<file path="src/rtl/pipe_hazard_ctrl_pkg.sv">
// Shared types and helpers for the pipeline hazard controller:
// forwarding-select codes, FSM states, scoreboard slot layout and match rules.
package pipe_hazard_ctrl_pkg;

  localparam int FWD_W = 2;

  localparam logic [FWD_W-1:0] FWD_OLD = 2'd0;
  localparam logic [FWD_W-1:0] FWD_EX  = 2'd1;
  localparam logic [FWD_W-1:0] FWD_DM  = 2'd2;

  typedef enum logic [1:0] {
    HZ_ST_RUN    = 2'd0,
    HZ_ST_DRAIN  = 2'd1,
    HZ_ST_HALTED = 2'd2
  } hz_state_e;

  // One in-flight instruction as seen by the hazard logic
  typedef struct packed {
    logic       vld;
    logic       w_en;
    logic [4:0] dst;
    logic       ld;
  } sb_slot_t;

  localparam sb_slot_t SLOT_EMPTY = '0;

  // Register 0 is hardwired, so a write to it is never a producer
  function automatic logic slot_match(sb_slot_t s, logic [4:0] r);
    return s.vld && s.w_en && (s.dst == r) && (r != 5'd0);
  endfunction

  // Operand select for the instruction leaving ID; a load in EX cannot forward yet
  function automatic logic [FWD_W-1:0] fwd_sel(sb_slot_t ex, sb_slot_t dm,
                                               logic rd_used, logic [4:0] r);
    logic [FWD_W-1:0] sel;
    sel = FWD_OLD;
    if (rd_used) begin
      if (slot_match(ex, r) && !ex.ld) sel = FWD_EX;
      else if (slot_match(dm, r))      sel = FWD_DM;
    end
    return sel;
  endfunction

  // WB value is only used when no younger producer of the same register exists
  function automatic logic wb_bypass(sb_slot_t ex, sb_slot_t dm, sb_slot_t wb,
                                     logic rd_used, logic [4:0] r);
    return rd_used && slot_match(wb, r) && !slot_match(ex, r) && !slot_match(dm, r);
  endfunction

  function automatic logic load_use(sb_slot_t ex, logic rd_used, logic [4:0] r);
    return rd_used && slot_match(ex, r) && ex.ld;
  endfunction

endpackage

</file>
<file path="src/rtl/pipe_hazard_ctrl_if.sv">
// Bundle of ID/EX-side requests and hazard-control responses.
// The pipeline drives through 'master'; the controller sits on 'slave'.
interface pipe_hazard_ctrl_if #(
  parameter int CNT_W = 16
);
  logic             en;
  logic [4:0]       id_req_a;
  logic [4:0]       id_req_b;
  logic             id_use_a;
  logic             id_use_b;
  logic             id_w_en;
  logic [4:0]       id_req_w;
  logic             id_is_load;
  logic             ex_redirect;
  logic             ex_halt;

  logic             pc_stall;
  logic             if_id_stall;
  logic             if_id_clr;
  logic             id_ex_clr;
  logic [1:0]       fwd_a;
  logic [1:0]       fwd_b;
  logic             id_byp_a;
  logic             id_byp_b;
  logic             halted;
  logic [CNT_W-1:0] stall_cnt;
  logic [CNT_W-1:0] flush_cnt;

  modport master (
    output en, id_req_a, id_req_b, id_use_a, id_use_b, id_w_en, id_req_w,
           id_is_load, ex_redirect, ex_halt,
    input  pc_stall, if_id_stall, if_id_clr, id_ex_clr, fwd_a, fwd_b,
           id_byp_a, id_byp_b, halted, stall_cnt, flush_cnt
  );

  modport slave (
    input  en, id_req_a, id_req_b, id_use_a, id_use_b, id_w_en, id_req_w,
           id_is_load, ex_redirect, ex_halt,
    output pc_stall, if_id_stall, if_id_clr, id_ex_clr, fwd_a, fwd_b,
           id_byp_a, id_byp_b, halted, stall_cnt, flush_cnt
  );
endinterface

</file>
<file path="src/rtl/pipe_hazard_ctrl_scoreboard.sv">
// Hazard scoreboard: shadows the destinations held in EX, DM and WB and
// derives load-use, forwarding-select and WB-bypass decisions for ID.
module pipe_hazard_ctrl_scoreboard
  import pipe_hazard_ctrl_pkg::*;
(
  input  logic             clk,
  input  logic             rst_n,
  input  logic             adv_i,
  input  logic             bubble_i,
  input  logic             id_w_en_i,
  input  logic [4:0]       id_req_w_i,
  input  logic             id_is_load_i,
  input  logic [4:0]       id_req_a_i,
  input  logic [4:0]       id_req_b_i,
  input  logic             id_use_a_i,
  input  logic             id_use_b_i,
  output logic             luse_o,
  output logic [FWD_W-1:0] fwd_a_o,
  output logic [FWD_W-1:0] fwd_b_o,
  output logic             byp_a_o,
  output logic             byp_b_o
);

  sb_slot_t ex_q, dm_q, wb_q;
  sb_slot_t ex_d;

  // What enters EX: the ID instruction, or an empty slot when a bubble is injected
  always_comb begin
    ex_d = SLOT_EMPTY;
    if (!bubble_i) begin
      ex_d.vld  = 1'b1;
      ex_d.w_en = id_w_en_i;
      ex_d.dst  = id_req_w_i;
      ex_d.ld   = id_is_load_i;
    end
  end

  // Shift the shadow pipeline in lock-step with the real stage registers
  always_ff @(posedge clk or negedge rst_n) begin
    if (!rst_n) begin
      ex_q <= SLOT_EMPTY;
      dm_q <= SLOT_EMPTY;
      wb_q <= SLOT_EMPTY;
    end else if (adv_i) begin
      wb_q <= dm_q;
      dm_q <= ex_q;
      ex_q <= ex_d;
    end
  end

  assign luse_o  = load_use(ex_q, id_use_a_i, id_req_a_i) |
                   load_use(ex_q, id_use_b_i, id_req_b_i);
  assign fwd_a_o = fwd_sel(ex_q, dm_q, id_use_a_i, id_req_a_i);
  assign fwd_b_o = fwd_sel(ex_q, dm_q, id_use_b_i, id_req_b_i);
  assign byp_a_o = wb_bypass(ex_q, dm_q, wb_q, id_use_a_i, id_req_a_i);
  assign byp_b_o = wb_bypass(ex_q, dm_q, wb_q, id_use_b_i, id_req_b_i);

endmodule

</file>
<file path="src/rtl/pipe_hazard_ctrl.sv">
// Hazard/sequencing controller for the 5-stage pipeline. Owns the
// run/drain/halted sequence and the stall/flush event counters; the
// in-flight register tracking lives in the scoreboard sub-module.
module pipe_hazard_ctrl
  import pipe_hazard_ctrl_pkg::*;
#(
  parameter int CNT_W     = 16,
  parameter int DRAIN_CYC = 2
) (
  input logic               clk,
  input logic               rst_n,
  pipe_hazard_ctrl_if.slave hz
);

  localparam int               DW         = (DRAIN_CYC > 1) ? $clog2(DRAIN_CYC) : 1;
  localparam logic [DW-1:0]    DRAIN_INIT = DW'(DRAIN_CYC - 1);
  localparam logic [CNT_W-1:0] CNT_MAX    = '1;

  hz_state_e        state_q;
  logic [DW-1:0]    drain_q;
  logic [CNT_W-1:0] stall_q, stall_d;
  logic [CNT_W-1:0] flush_q, flush_d;

  logic             luse;
  logic             adv;
  logic             pc_stall, if_id_stall, if_id_clr, id_ex_clr;
  logic [FWD_W-1:0] fwd_a, fwd_b;
  logic             byp_a, byp_b;

  // Frozen pipeline (en low or halted) must not shift the scoreboard
  assign adv = hz.en && (state_q != HZ_ST_HALTED);

  pipe_hazard_ctrl_scoreboard u_sb (
    .clk          (clk),
    .rst_n        (rst_n),
    .adv_i        (adv),
    .bubble_i     (id_ex_clr),
    .id_w_en_i    (hz.id_w_en),
    .id_req_w_i   (hz.id_req_w),
    .id_is_load_i (hz.id_is_load),
    .id_req_a_i   (hz.id_req_a),
    .id_req_b_i   (hz.id_req_b),
    .id_use_a_i   (hz.id_use_a),
    .id_use_b_i   (hz.id_use_b),
    .luse_o       (luse),
    .fwd_a_o      (fwd_a),
    .fwd_b_o      (fwd_b),
    .byp_a_o      (byp_a),
    .byp_b_o      (byp_b)
  );

  assign stall_d = (stall_q == CNT_MAX) ? stall_q : stall_q + CNT_W'(1);
  assign flush_d = (flush_q == CNT_MAX) ? flush_q : flush_q + CNT_W'(1);

  // Pipeline-register controls; priority in RUN is halt, then redirect, then load-use
  always_comb begin
    pc_stall    = 1'b0;
    if_id_stall = 1'b0;
    if_id_clr   = 1'b0;
    id_ex_clr   = 1'b0;
    case (state_q)
      HZ_ST_RUN: begin
        if (hz.ex_halt) begin
          pc_stall  = 1'b1;
          if_id_clr = 1'b1;
          id_ex_clr = 1'b1;
        end else if (hz.ex_redirect) begin
          if_id_clr = 1'b1;
          id_ex_clr = 1'b1;
        end else if (luse) begin
          pc_stall    = 1'b1;
          if_id_stall = 1'b1;
          id_ex_clr   = 1'b1;
        end
      end
      HZ_ST_DRAIN: begin
        pc_stall  = 1'b1;
        if_id_clr = 1'b1;
        id_ex_clr = 1'b1;
      end
      HZ_ST_HALTED: begin
        pc_stall    = 1'b1;
        if_id_stall = 1'b1;
        id_ex_clr   = 1'b1;
      end
      default: begin
        pc_stall = 1'b0;
      end
    endcase
  end

  // Sequencing FSM and event counters; stall_cnt counts only cycles that actually stall
  always_ff @(posedge clk or negedge rst_n) begin
    if (!rst_n) begin
      state_q <= HZ_ST_RUN;
      drain_q <= '0;
      stall_q <= '0;
      flush_q <= '0;
    end else if (hz.en) begin
      case (state_q)
        HZ_ST_RUN: begin
          if (hz.ex_halt) begin
            state_q <= HZ_ST_DRAIN;
            drain_q <= DRAIN_INIT;
          end else if (hz.ex_redirect) begin
            flush_q <= flush_d;
          end else if (luse) begin
            stall_q <= stall_d;
          end
        end
        HZ_ST_DRAIN: begin
          if (drain_q == '0) state_q <= HZ_ST_HALTED;
          else               drain_q <= drain_q - DW'(1);
        end
        HZ_ST_HALTED: state_q <= HZ_ST_HALTED;
        default:      state_q <= HZ_ST_RUN;
      endcase
    end
  end

  assign hz.pc_stall    = pc_stall;
  assign hz.if_id_stall = if_id_stall;
  assign hz.if_id_clr   = if_id_clr;
  assign hz.id_ex_clr   = id_ex_clr;
  assign hz.fwd_a       = fwd_a;
  assign hz.fwd_b       = fwd_b;
  assign hz.id_byp_a    = byp_a;
  assign hz.id_byp_b    = byp_b;
  assign hz.halted      = (state_q == HZ_ST_HALTED);
  assign hz.stall_cnt   = stall_q;
  assign hz.flush_cnt   = flush_q;

endmodule

</file>
<file path="src/flat_wrapper.sv">
// flat-port wrapper written by rule: the top's interface ports become plain ports
module pipe_hazard_ctrl_flat import pipe_hazard_ctrl_pkg::*;
#(
  parameter int CNT_W     = 16,
  parameter int DRAIN_CYC = 2
)
  (clk, rst_n, hz_en, hz_id_req_a, hz_id_req_b, hz_id_use_a, hz_id_use_b, hz_id_w_en, hz_id_req_w, hz_id_is_load, hz_ex_redirect, hz_ex_halt, hz_pc_stall, hz_if_id_stall, hz_if_id_clr, hz_id_ex_clr, hz_fwd_a, hz_fwd_b, hz_id_byp_a, hz_id_byp_b, hz_halted, hz_stall_cnt, hz_flush_cnt);
  pipe_hazard_ctrl_if #(.CNT_W(CNT_W)) hz_i ();
  input logic clk;
  input logic rst_n;
  input wire logic [$bits(hz_i.en)-1:0] hz_en;
  input wire logic [$bits(hz_i.id_req_a)-1:0] hz_id_req_a;
  input wire logic [$bits(hz_i.id_req_b)-1:0] hz_id_req_b;
  input wire logic [$bits(hz_i.id_use_a)-1:0] hz_id_use_a;
  input wire logic [$bits(hz_i.id_use_b)-1:0] hz_id_use_b;
  input wire logic [$bits(hz_i.id_w_en)-1:0] hz_id_w_en;
  input wire logic [$bits(hz_i.id_req_w)-1:0] hz_id_req_w;
  input wire logic [$bits(hz_i.id_is_load)-1:0] hz_id_is_load;
  input wire logic [$bits(hz_i.ex_redirect)-1:0] hz_ex_redirect;
  input wire logic [$bits(hz_i.ex_halt)-1:0] hz_ex_halt;
  output wire logic [$bits(hz_i.pc_stall)-1:0] hz_pc_stall;
  output wire logic [$bits(hz_i.if_id_stall)-1:0] hz_if_id_stall;
  output wire logic [$bits(hz_i.if_id_clr)-1:0] hz_if_id_clr;
  output wire logic [$bits(hz_i.id_ex_clr)-1:0] hz_id_ex_clr;
  output wire logic [$bits(hz_i.fwd_a)-1:0] hz_fwd_a;
  output wire logic [$bits(hz_i.fwd_b)-1:0] hz_fwd_b;
  output wire logic [$bits(hz_i.id_byp_a)-1:0] hz_id_byp_a;
  output wire logic [$bits(hz_i.id_byp_b)-1:0] hz_id_byp_b;
  output wire logic [$bits(hz_i.halted)-1:0] hz_halted;
  output wire logic [$bits(hz_i.stall_cnt)-1:0] hz_stall_cnt;
  output wire logic [$bits(hz_i.flush_cnt)-1:0] hz_flush_cnt;
  assign hz_i.en = hz_en;
  assign hz_i.id_req_a = hz_id_req_a;
  assign hz_i.id_req_b = hz_id_req_b;
  assign hz_i.id_use_a = hz_id_use_a;
  assign hz_i.id_use_b = hz_id_use_b;
  assign hz_i.id_w_en = hz_id_w_en;
  assign hz_i.id_req_w = hz_id_req_w;
  assign hz_i.id_is_load = hz_id_is_load;
  assign hz_i.ex_redirect = hz_ex_redirect;
  assign hz_i.ex_halt = hz_ex_halt;
  assign hz_pc_stall = hz_i.pc_stall;
  assign hz_if_id_stall = hz_i.if_id_stall;
  assign hz_if_id_clr = hz_i.if_id_clr;
  assign hz_id_ex_clr = hz_i.id_ex_clr;
  assign hz_fwd_a = hz_i.fwd_a;
  assign hz_fwd_b = hz_i.fwd_b;
  assign hz_id_byp_a = hz_i.id_byp_a;
  assign hz_id_byp_b = hz_i.id_byp_b;
  assign hz_halted = hz_i.halted;
  assign hz_stall_cnt = hz_i.stall_cnt;
  assign hz_flush_cnt = hz_i.flush_cnt;
  pipe_hazard_ctrl #(.CNT_W(CNT_W), .DRAIN_CYC(DRAIN_CYC)) u_core (.clk(clk), .rst_n(rst_n), .hz(hz_i));
endmodule
</file>
<file path="config.mk">
export PLATFORM = ihp-sg13g2
export DESIGN_NAME = pipe_hazard_ctrl_flat
export DESIGN_NICKNAME = d
export VERILOG_FILES = /design/src/rtl/pipe_hazard_ctrl_pkg.sv /design/src/rtl/pipe_hazard_ctrl_if.sv /design/src/rtl/pipe_hazard_ctrl_scoreboard.sv /design/src/rtl/pipe_hazard_ctrl.sv /design/src/flat_wrapper.sv
export SDC_FILE = /design/constraint.sdc
export NUM_CORES = 1
export LEC_CHECK = 0
export ABC_AREA = 1
export CELL_PAD_IN_SITES_DETAIL_PLACEMENT = 1
export CELL_PAD_IN_SITES_GLOBAL_PLACEMENT = 1
export CORE_MARGIN = 17
export CORE_UTILIZATION = 41
export CTS_CLUSTER_SIZE = 7
export DETAILED_ROUTE_END_ITERATION = 10
export DONT_BUFFER_PORTS = 1
export PLACE_DENSITY_LB_ADDON = 0.1
export SKIP_CTS_REPAIR_TIMING = 1
export SLEW_MARGIN = 20
export SYNTH_ARGS = -nofsm -noshare
export SYNTH_HDL_FRONTEND = slang
export SYNTH_SLANG_ARGS = --single-unit
</file>
<file path="constraint.sdc">
create_clock -name clk -period 3.4 [get_ports clk]
set_clock_uncertainty 0.15 [all_clocks]
set_input_delay 0.34 -clock clk [delete_from_list [all_inputs] [get_ports clk]]
set_output_delay 0.34 -clock clk [all_outputs]
set_load 0.01 [all_outputs]
</file>
# [Word level (Yosys, flattened, before mapping)]
# Cells that the tools add are included.
[totals] in_bits=24 regBits=57 elab_cells=102
[op_classes] mux=25 n_eq_ne=13 bitwise_logic=5 n_reduce_logical=42 n_addsub=3
[ops] cell="adder 16 x 1 -> 16 bit (second input constant)" count=2
[ops] cell="== test 16 bit (second input constant)" count=2
[ops] cell="== test 5 bit" count=6
[ops] cell="logical AND 1 bit" count=28
[ops] cell="2-to-1 mux 2 bit" count=8
[ops] cell="2-to-1 mux 1 bit" count=10
[ops] cell="one-hot mux 1 bit (2 select lines)" count=5
[ops] cell="nonzero test 5 bit" count=2
[ops] cell="2-to-1 mux 8 bit" count=1
[ops] cell="inequality test 2 bit (second input constant)" count=3
[ops] cell="one-hot mux 2 bit (3 select lines)" count=1
[ops] cell="AND reduction 3 bit" count=2
[ops] cell="AND reduction 6 bit" count=1
[ops] cell="logical NOT 1 bit" count=5
[ops] cell="AND reduction 5 bit" count=1
[ops] cell="inverter 1 bit" count=4
[ops] cell="== test 2 x 1 -> 1 bit (second input constant)" count=1
[ops] cell="== test 2 bit (second input constant)" count=1
[ops] cell="logical NOT 2 bit" count=1
[ops] cell="nonzero test 2 bit" count=1
[ops] cell="OR reduction 2 bit" count=1
[ops] cell="bitwise OR 1 bit" count=1
[ops] cell="subtractor 1 bit (second input constant)" count=1

# [Logic depth before layout (Yosys ltp)]
# Gate-level depths: netlist (run 1).
[logic_depth] ltp_word=11 mapped_depth=16 mapped_depth_nobuf=14

# [By module]
# Synthesis (run 1) repeated with hierarchy kept, for this count alone.
[hier_totals] hier_cells=407 hier_area_um2=6034.6
[modules_own_cells] module="pipe_hazard_ctrl" seq_area_each_um2=1714.6 area_each_um2=3472.7 cells_each=228 instances=1
[modules_own_cells] module="pipe_hazard_ctrl_scoreboard" seq_area_each_um2=1077.8 area_each_um2=2561.9 cells_each=179 instances=1

# [Least setup slack after synthesis (run 1)]
# OpenSTA, ideal clock, no wires.
[synth_path] path_kind="reg-to-reg" start="register u_core.stall_q[0], in the netlist u_core.hz.stall_cnt[0]" end="register u_core.stall_q[5], in the netlist u_core.hz.stall_cnt[5]" period_less_slack_ps=1896 setup_time_ps=118 arrival_ps=1628 stages_incl_launch_ff=17 setup_slack_ps=1504 t_required_ps=3132 cell_sequence="dfrbpq_1 -> nand2_2 -> nor2b_1 -> nand2_2 -> nor2b_2 -> nand3_1 -> nor2b_1 -> nand2_2 -> nor2b_2 -> nand2_2 -> nor3_1 -> nand3b_1 -> buf_4 -> nand2_2 -> buf_4 -> nand2_2 -> nand2_2"
[synth_between] elab_chain_len=3 elab_cells_between_ends=4 cone_classes="1 x add/sub; 1 x eq/ne; 1 x bitwise; 1 x reduce/logical"
[synth_lines] element="from (decl)" line_no="pipe_hazard_ctrl.sv:21" rtl="logic [CNT_W-1:0] stall_q, stall_d;"
[synth_lines] element="from (signal assigned)" line_no="pipe_hazard_ctrl.sv:108" rtl="stall_q <= stall_d;"
[synth_lines] element="branches (longest 3 deep; another with adder 16 x 1 -> 16 bit)"
# Parallel ways; which one is timed is not known.
# A chain may end at the register's enable or synchronous reset.

# [Worst setup path after layout (run 1)]
[layout_path] start="register u_core.flush_q[0], in the netlist u_core.hz.flush_cnt[0]" end="register u_core.flush_q[2], in the netlist u_core.hz.flush_cnt[2]"
[layout_between] elab_chain_len=3 elab_cells_between_ends=4 cone_classes="1 x add/sub; 1 x eq/ne; 1 x bitwise; 1 x reduce/logical"
[layout_lines] element="from (decl)" line_no="pipe_hazard_ctrl.sv:22" rtl="logic [CNT_W-1:0] flush_q, flush_d;"
[layout_lines] element="from (signal assigned)" line_no="pipe_hazard_ctrl.sv:106" rtl="flush_q <= flush_d;"
[layout_lines] element="branches (longest 3 deep; another with adder 16 x 1 -> 16 bit)"
# Parallel ways; which one is timed is not known.

==> reports/qor.txt, run 1 <==
Worst vdd ir: 4.40 mV
Power Density: 318 nW/um^2
TritonCTS clock tree: built
CP Launch Type: flop
Net Count, Synth: 450
Sequential area share after synthesis: 44.8%
Reg2reg start: u_core.hz.flush_cnt[0]$_DFFE_PN0P_
Final WS setup: 0.707 ns
Total chip power: 2.15 mW
Worst Hold Slack: 0.0969 ns
Synth Flop Type: dfrbpq_1
Core Region: 14900 um^2
Final Instance Area: 6760 um^2
WS Path Type: reg2reg
ANT nets after route: 0
Final hold violations: 0
Worst rel slew slack: 84.3%
Worst stage delay on the critical path: 0.34 ns
Io pins: 67
H-tree levels: 4
CP Buf/Inv Count: 1
Post-synthesis instance area: 6230 um^2
Die Span X: 157 um
Slowest cell on the critical path: nand3_1
Outcome: finished with violations
WP data required: 3.46 ns
R2r setup slk: 0.71 ns
Placed Cells: 426
Crit share post-route: 79.2%
Xor/xnor share of the synthesized area: 7.93%
Remaining DRCs: 0
Die ar.: 24700 um^2
Drt via density: 6.16
First-pass GRT wire length: 20000 um
HPWL Detailed: 9770 um
Vias post-DR: 2826
Final Core Density: 45.5%
Setup TNS: 0 ns
Worst-Margin Slew: 0.393 ns
Min cycle time layout: 2.69 ns
Placed cell area: 6160 um^2
Synth Instances: 426
Final max-slew violation count: 0
Top delay family on crit path: simple AND/OR/NAND/NOR gates
Initial Util: 41.9%
Mux cell area share after synthesis: 0%
Initial antenna violation count: 0
Fraction of layout cells with a size suffix above 1: 15.7%
Largest area contributor in the synthesized netlist: dfrbpq_1
CP endpoint kind: flop
Worst reg2reg path depth: 11
Max-fanout violation count: 2
Site Rows: 32
Synth top cells by count: dfrbpq_1, inv_1, nand2_1
Most common cell on crit path: nor3_2
N_diodes: 0
Final setup violation count: 0
TAP cells: 0
Starting DRT DRC Count: 143
RePlAce Congestion: 0.482
CP Max Fanout: 8
FF-to-FF End: u_core.hz.flush_cnt[2]$_DFFE_PN0P_
Worst skew pair latency: 0.33 ns
Compound-cell area share of the yosys netlist: 8.71%
Post-synth top area share: 44.8%
Die height: 157 um
Final-layout fill cell count: 1050
Cell with the most instances after synthesis: dfrbpq_1
Post-synthesis register bit count: 57
Highest clock rate: 0.371 GHz
Clock slew at reported path FFs: 0.03 ns
CTS sink count: 57
RSZ-0062 raised after global routing: no
Port bufs: 0
Pin count of the biggest net entering global routing: 58
Yosys warnings: 1
Vias in the first global route: 2943
Synth unique cells: 28
Main combinational cell family by area after synthesis: simple AND/OR/NAND/NOR gates
Critical Path AT: 2.75 ns
Non-filler cells, final: 459
Root Buffer: buf_4
Detailed-router iteration count before antenna repair: 4
Worst hold path class: in2async
P&R area growth vs syn: 8.62%
Clock Path Buffers: 2
Nets: 478
Leakage power: 496 nW
Total GRT Usage: 7.27%
Failing checks: fanout limit
Simple-gate portion of the synthesized area: 31.6%
Total Wirelength: 12900 um
Mean routed wirelength per cell: 28.2 um
Max-cap violations: 0
DP Worst Slack: 0.659 ns
Top cells by area, synth: dfrbpq_1, nand2_2, nand3_1, nand2_1, inv_1
Worst-path cell chain: nand2_2 -> nor3_2 -> nand4_1 -> nor3_2 -> nand4_1 -> nor3_2 -> nand3_1 -> nand2_2 -> buf_1 -> nand2_1 -> nand2_1
Worst setup path start: u_core.hz.flush_cnt[0]$_DFFE_PN0P_
Mean post-synth cell area: 14.6 um^2
Grt ovf: 0
Cts bufs inserted: 17
-- sequential cells by signal (all words and copies together) (netlist names) --
name,count
u_core.state_q,2
u_core.u_sb.wb_q,7
u_core.hz.stall_cnt,16
u_core.u_sb.dm_q,7
u_core.hz.flush_cnt,16
u_core.drain_q,1
u_core.u_sb.ex_q,8
-- cell type report --
class                   instances  area [um^2]  area share, %
multi-input cells             307         3010           44.4
flip-flops and latches         57         2790           41.3
clock buffers                  17          392           5.79
inverters                      50          272           4.02
repair buffers                 21          263           3.89
clock inverters                 7         38.1          0.563
-- worst reg2reg max path, stage by stage, from the launching register on --
cell	delay (ns)
dfrbpq_1	0.27
nand2_2	0.11
nor3_2	0.18
nand4_1	0.27
nor3_2	0.18
nand4_1	0.30
nor3_2	0.18
nand3_1	0.34
nand2_2	0.23
buf_1	0.24
nand2_1	0.09
nand2_1	0.04
-- power breakdown --
group,total (mW),internal [mW],switching [mW]
clock,0.569,0.360,0.209
sequential,1.21,1.11,0.0962
combinational,0.377,0.144,0.233
total,2.15,1.61,0.538
-- placed cells by master, fill, tap and decap left out, drive strengths merged --
cell | synthesis | final
a21oi | 19 | 19
a221oi | 2 | 2
a22oi | 8 | 8
and2 | 2 | 2
and3 | 1 | 1
and4 | 1 | 1
buf | 12 | 30
dfrbpq | 57 | 57
dlygate4sd3 | 0 | 8
inv | 50 | 57
nand2 | 96 | 96
nand2b | 8 | 8
nand3 | 41 | 41
nand3b | 2 | 2
nand4 | 6 | 6
nor2 | 32 | 32
nor2b | 11 | 11
nor3 | 12 | 12
nor4 | 3 | 3
o21ai | 28 | 28
or2 | 1 | 1
xnor2 | 18 | 18
xor2 | 16 | 16
-- logic make-up after synthesis --
kind of cell | Yosys count
and+or+nand+nor | 216
buffers and inverters | 62
AOI/OAI and AO/OA | 57
DFF | 57
xor gates and xnor gates | 34
-- worst max-delay path by stage --
stage / endpoint / slack, ns / cells past startpoint
finish: u_core.hz.flush_cnt[2]$_DFFE_PN0P_ / 0.71 / 11
detailed placement: u_core.hz.flush_cnt[2]$_DFFE_PN0P_ / 0.66 / 11
global route: u_core.hz.flush_cnt[0]$_DFFE_PN0P_ / 0.44 / 11
floorplan: u_core.hz.stall_cnt[5]$_DFFE_PN0P_ / 1.50 / 16
CTS: u_core.hz.flush_cnt[2]$_DFFE_PN0P_ / 0.67 / 11
global placement: u_core.hz.flush_cnt[2]$_DFFE_PN0P_ / 0.71 / 11
-- metal layers --
layer   part of all wire [%]  GRT usage [%]  up-vias  wire, um
Metal5                     0              0        -         0
Metal1                     -              -     1493         -
Metal2                    54           18.0     1321      7010
Metal4                  0.32              0        0        41
Metal3                    45           11.8       12      5880
Power figures use the tool's default switching activity.
==> run 2: changes to the inputs <==
==> constraint.sdc (replaced) <==
create_clock -name clk -period 2.7 [get_ports clk]
set_clock_uncertainty 0.15 [all_clocks]
set_input_delay 0.27 -clock clk [delete_from_list [all_inputs] [get_ports clk]]
set_output_delay 0.27 -clock clk [all_outputs]
set_load 0.01 [all_outputs]
==> reports/qor.txt, run 2 (synthesis gave the netlist of run 1 again) <==
Die Span X: 157 um
Core Region: 14900 um^2
Clock Path Buffers: 2
Port bufs: 0
HP Start: hz_en
Max-fanout violation count: 2
Metal4 WL post-DR: 123 um
Vias post-DR: 2775
Fraction of layout cells with a size suffix above 1: 15.8%
WP data required: 2.76 ns
Initial antenna violation count: 0
WS Path Type: reg2reg
Clock slew at reported path FFs: 0.03 ns
Top delay family on crit path: simple AND/OR/NAND/NOR gates
Cts bufs inserted: 17
First-pass GRT wire length: 20500 um
CP Max Fanout: 7
CP Depth: 15
N_diodes: 0
Failing checks: fanout limit
TAP cells: 0
Total Wirelength: 12700 um
Final max-slew violation count: 0
Non-filler cells, final: 463
Final setup violation count: 0
Initial Util: 41.9%
Worst stage delay on the critical path: 0.26 ns
Sequential share of power: 56.1%
Routed wl Metal3: 5900 um
H-tree levels: 4
Worst rel slew slack: 83.9%
Detailed-router iteration count before antenna repair: 4
Reg2reg start: u_core.hz.stall_cnt[0]$_DFFE_PN0P_
Worst-path cell chain: nand2_2 -> nor2b_1 -> nand2_2 -> nor2b_2 -> nand3_1 -> nor2b_1 -> nand2_2 -> nor2b_2 -> nand2_2 -> nor3_1 -> nand3b_1 -> nand2_2 -> buf_1 -> nand2_2 -> nand2_2
Most common cell on crit path: nand2_2
HPWL Detailed: 9730 um
Die ar.: 24700 um^2
Most frequent cells in the layout: inv_1, dfrbpq_1, nand2_1
Pin count of the biggest net entering global routing: 58
Mean routed wirelength per cell: 27.5 um
CP Buf/Inv Count: 1
Leakage power: 499 nW
Die height: 157 um
Hold path depth: 3
Final hold violations: 0
CP Launch Type: flop
Site Rows: 32
Worst vdd ir: 7.62 mV
Nets: 482
TritonCTS clock tree: built
Final Core Density: 45.7%
P_sw: 0.672 mW
Worst skew pair latency: 0.33 ns
RePlAce Congestion: 0.485
CP endpoint kind: flop
Critical Path AT: 2.40 ns
P&R area growth vs syn: 9.12%
Sw Share: 24.8%
Worst reg2reg path depth: 15
Outcome: finished with violations
Placed Cells: 430
Comb pwr share: 17.5%
Grt ovf: 0
Vias in the first global route: 3073
Max-cap violations: 0
Total GRT Usage: 7.37%
Worst hold path class: in2reg
Crit share post-route: 86.7%
Worst setup path start: u_core.hz.stall_cnt[0]$_DFFE_PN0P_
CTS sink count: 57
Drt via density: 5.99
Io pins: 67
Total internal power: 2.04 mW
RSZ-0062 raised after global routing: no
Slowest cell on the critical path: dfrbpq_1
Wl on Metal2: 6730 um
Setup TNS: 0 ns
Power Density: 398 nW/um^2
Worst-Margin Slew: 0.405 ns
Min cycle time layout: 2.34 ns
Root Buffer: buf_4
ANT nets after route: 0
Starting DRT DRC Count: 116
Highest clock rate: 0.427 GHz
Remaining DRCs: 0
Clock power frac: 26.4%
## run 2: cell types whose count changed in the layout (fill, tap and decap cells not counted), sizes merged
cell / delta
buf: +4
## run 2: area by class of cell
type | instances | area [um^2]
multi-input cells | 307 | 3010
repair buffers | 25 | 294
clock inverters | 7 | 38.1
inverters | 50 | 272
clock buffers | 17 | 392
flip-flops and latches | 57 | 2790
fillers | 1035 | 8070
## run 2: final timing paths
| kind | slack [ns] | end |
|---|---|---|
| setup / recovery | 0.36 | u_core.hz.stall_cnt[6]$_DFFE_PN0P_ |
| hold / removal | 0.03 | u_core.u_sb.ex_q[6]$_DFFE_PN0P_ |
| setup reg to reg | 0.36 | u_core.hz.stall_cnt[6]$_DFFE_PN0P_ |
| hold reg to reg | 0.15 | u_core.u_sb.dm_q[7]$_DFFE_PN0P_ |
| max in group asynchronous | 1.87 | u_core.state_q[1]$_DFFE_PN0P_ |
| min in group asynchronous | 0.48 | u_core.hz.stall_cnt[8]$_DFFE_PN0P_ |
## run 2: power by group through the flow
stage	Sequential (mW)	Combinational, mW	Clock [mW]
global route	1.55	0.547	0.769
global placement	1.53	0.445	0
floorplan	1.49	0.353	0
finish	1.52	0.473	0.715
detailed placement	1.53	0.455	0
CTS	1.52	0.459	0.731
## run 2: stage by stage
| stage | hold WS, ns | area (um^2) | total power [mW] | worst slack, ns |
|---|---|---|---|---|
| 3_5_place_dp | 0.145 | 6190 | 1.99 | 0.359 |
| 2_1_floorplan | 0.128 | 6230 | 1.85 | 0.804 |
| 5_1_grt | 0.0394 | 6790 | 2.86 | 0.0627 |
| 6_report | 0.0292 | 6790 | 2.71 | 0.359 |
| 3_3_place_gp | 0.138 | 6190 | 1.98 | 0.364 |
| 4_1_cts | -0.121 | 6620 | 2.71 | 0.320 |
## run 2: metal layers
metal	track usage (%)	part of all wire, %
Metal5	0	0
Metal4	0.148	0.96
Metal3	12.1	46
Metal2	17.9	53
## run 2: worst reg2reg max path: cells and delay by family (launching register included)
family	cells	stage delay, ns
AND/OR/NAND/NOR	14	1.56
buffers and inverters	1	0.24
flip-flops	1	0.26
==> run 3: changes to the inputs <==
--- a/config.mk
+++ b/config.mk
@@ -13,6 +13,7 @@
 export CTS_CLUSTER_SIZE = 7
 export DETAILED_ROUTE_END_ITERATION = 10
 export DONT_BUFFER_PORTS = 1
+export HOLD_SLACK_MARGIN = 0.05
 export PLACE_DENSITY_LB_ADDON = 0.1
 export SKIP_CTS_REPAIR_TIMING = 1
 export SLEW_MARGIN = 20
==> reports/qor.txt, run 3 (synthesis gave the netlist of run 1 again) <==
H-tree levels: 4
Final-layout fill cell count: 1035
N_diodes: 0
CP Launch Type: flop
Total GRT Usage: 7.37%
Site Rows: 32
Core Region: 14900 um^2
Worst-Margin Slew: 0.379 ns
CTS sink count: 57
Leakage power: 499 nW
Detailed-router iteration count before antenna repair: 4
TAP cells: 0
Total Wirelength: 12800 um
Slowest cell on the critical path: dfrbpq_1
P_sw: 0.671 mW
Worst stage delay on the critical path: 0.26 ns
TritonCTS clock tree: built
Worst Hold Slack: 0.0634 ns
Pin count of the biggest net entering global routing: 58
Vias in the first global route: 3073
Initial antenna violation count: 0
Sequential share of power: 56.0%
CP Max Fanout: 7
Most common cell on crit path: nand2_2
ANT nets after route: 0
Worst-path cell chain: nand2_2 -> nor2b_1 -> nand2_2 -> nor2b_2 -> nand3_1 -> nor2b_1 -> nand2_2 -> nor2b_2 -> nand2_2 -> nor3_1 -> nand3b_1 -> nand2_2 -> buf_1 -> nand2_2 -> nand2_2
Most frequent cells in the layout: inv_1, dfrbpq_1, nand2_1
Worst vdd ir: 7.64 mV
Initial Util: 41.9%
Crit share post-route: 86.6%
Grt ovf: 0
WP data required: 2.76 ns
CP Buf/Inv Count: 1
Max-cap violations: 0
Clock power frac: 26.3%
RePlAce Congestion: 0.485
Highest clock rate: 0.428 GHz
Starting DRT DRC Count: 103
CP endpoint kind: flop
HPWL Detailed: 9730 um
Power Density: 399 nW/um^2
Worst hold path class: in2reg
Worst rel slew slack: 84.9%
Port bufs: 0
Clock slew at reported path FFs: 0.03 ns
Mean routed wirelength per cell: 27.5 um
Die Span X: 157 um
Die ar.: 24700 um^2
Die height: 157 um
Final setup violation count: 0
P&R area growth vs syn: 9.38%
Max-fanout violation count: 2
First-pass GRT wire length: 20500 um
Drt via density: 5.95
Total internal power: 2.04 mW
Min cycle time layout: 2.34 ns
Total chip power: 2.71 mW
Final max-slew violation count: 0
Cts bufs inserted: 17
Nets: 483
Worst skew pair latency: 0.33 ns
Critical Path AT: 2.40 ns
Vias post-DR: 2761
Final hold violations: 0
Fraction of layout cells with a size suffix above 1: 15.7%
Comb pwr share: 17.7%
Failing checks: fanout limit
Top delay family on crit path: simple AND/OR/NAND/NOR gates
Remaining DRCs: 0
WS Path Type: reg2reg
Io pins: 67
Setup TNS: 0 ns
Sw Share: 24.7%
Outcome: finished with violations
RSZ-0062 raised after global routing: no
Root Buffer: buf_4
Clock Path Buffers: 2
==> run 3: cell types whose count changed in the layout (fill, tap and decap cells not counted) <==
cell,delta
dlygate4sd3_1,+1
==> run 3: worst paths after layout <==
check	cells past startpoint	startpoint	end	slack [ns]
max	15	u_core.hz.stall_cnt[0]$_DFFE_PN0P_	u_core.hz.stall_cnt[6]$_DFFE_PN0P_	0.36
min reg2reg	2	u_core.u_sb.ex_q[7]$_DFFE_PN0P_	u_core.u_sb.dm_q[7]$_DFFE_PN0P_	0.15
min	4	hz_ex_redirect	u_core.hz.flush_cnt[2]$_DFFE_PN0P_	0.06
max reg2reg	15	u_core.hz.stall_cnt[0]$_DFFE_PN0P_	u_core.hz.stall_cnt[6]$_DFFE_PN0P_	0.36
min in group asynchronous	2	rst_n	u_core.hz.stall_cnt[8]$_DFFE_PN0P_	0.48
max in group asynchronous	2	rst_n	u_core.state_q[1]$_DFFE_PN0P_	1.87
==> run 3: layer usage <==
layer,GRT usage (%),up-vias,routed length [um]
Metal5,0,-,0
Metal2,17.9,1251,6770
Metal4,0.148,0,99
Metal1,-,1498,-
Metal3,12.1,12,5900
==> run 3: final cells by class <==
type | count | area, um^2 | area share (%)
timing repair buffer | 26 | 310 | 4.56
clock inverter | 7 | 38.1 | 0.559
multi-input combinational | 307 | 3010 | 44.1
inverter | 50 | 272 | 4.00
clock buffer | 17 | 392 | 5.75
sequential | 57 | 2790 | 41.0
==> run 3: power by group through the flow <==
stage / Clock (mW) / Sequential, mW / Combinational, mW
CTS: 0.731 / 1.52 / 0.459
global route: 0.769 / 1.55 / 0.556
global placement: 0 / 1.53 / 0.445
detailed placement: 0 / 1.53 / 0.455
finish: 0.713 / 1.52 / 0.480
floorplan: 0 / 1.49 / 0.353
==> run 3: worst reg2reg max path: stages, from the launching register on <==
cell	delay [ns]
dfrbpq_1	0.26
nand2_2	0.09
nor2b_1	0.13
nand2_2	0.09
nor2b_2	0.08
nand3_1	0.15
nor2b_1	0.15
nand2_2	0.09
nor2b_2	0.08
nand2_2	0.08
nor3_1	0.21
nand3b_1	0.17
nand2_2	0.12
buf_1	0.24
nand2_2	0.09
nand2_2	0.03
==> run 3: per-stage QoR <==
stage | utilization (%) | area, um^2 | std cells | worst slack (ns)
after floorplan | - | 6230 | 426 | 0.804
after detailed placement | 41.6 | 6190 | 430 | 0.359
after global placement | 41.6 | 6190 | 430 | 0.364
after global routing | 45.8 | 6810 | 464 | 0.0627
final | 45.8 | 6810 | 464 | 0.361
after CTS | 44.5 | 6620 | 454 | 0.320
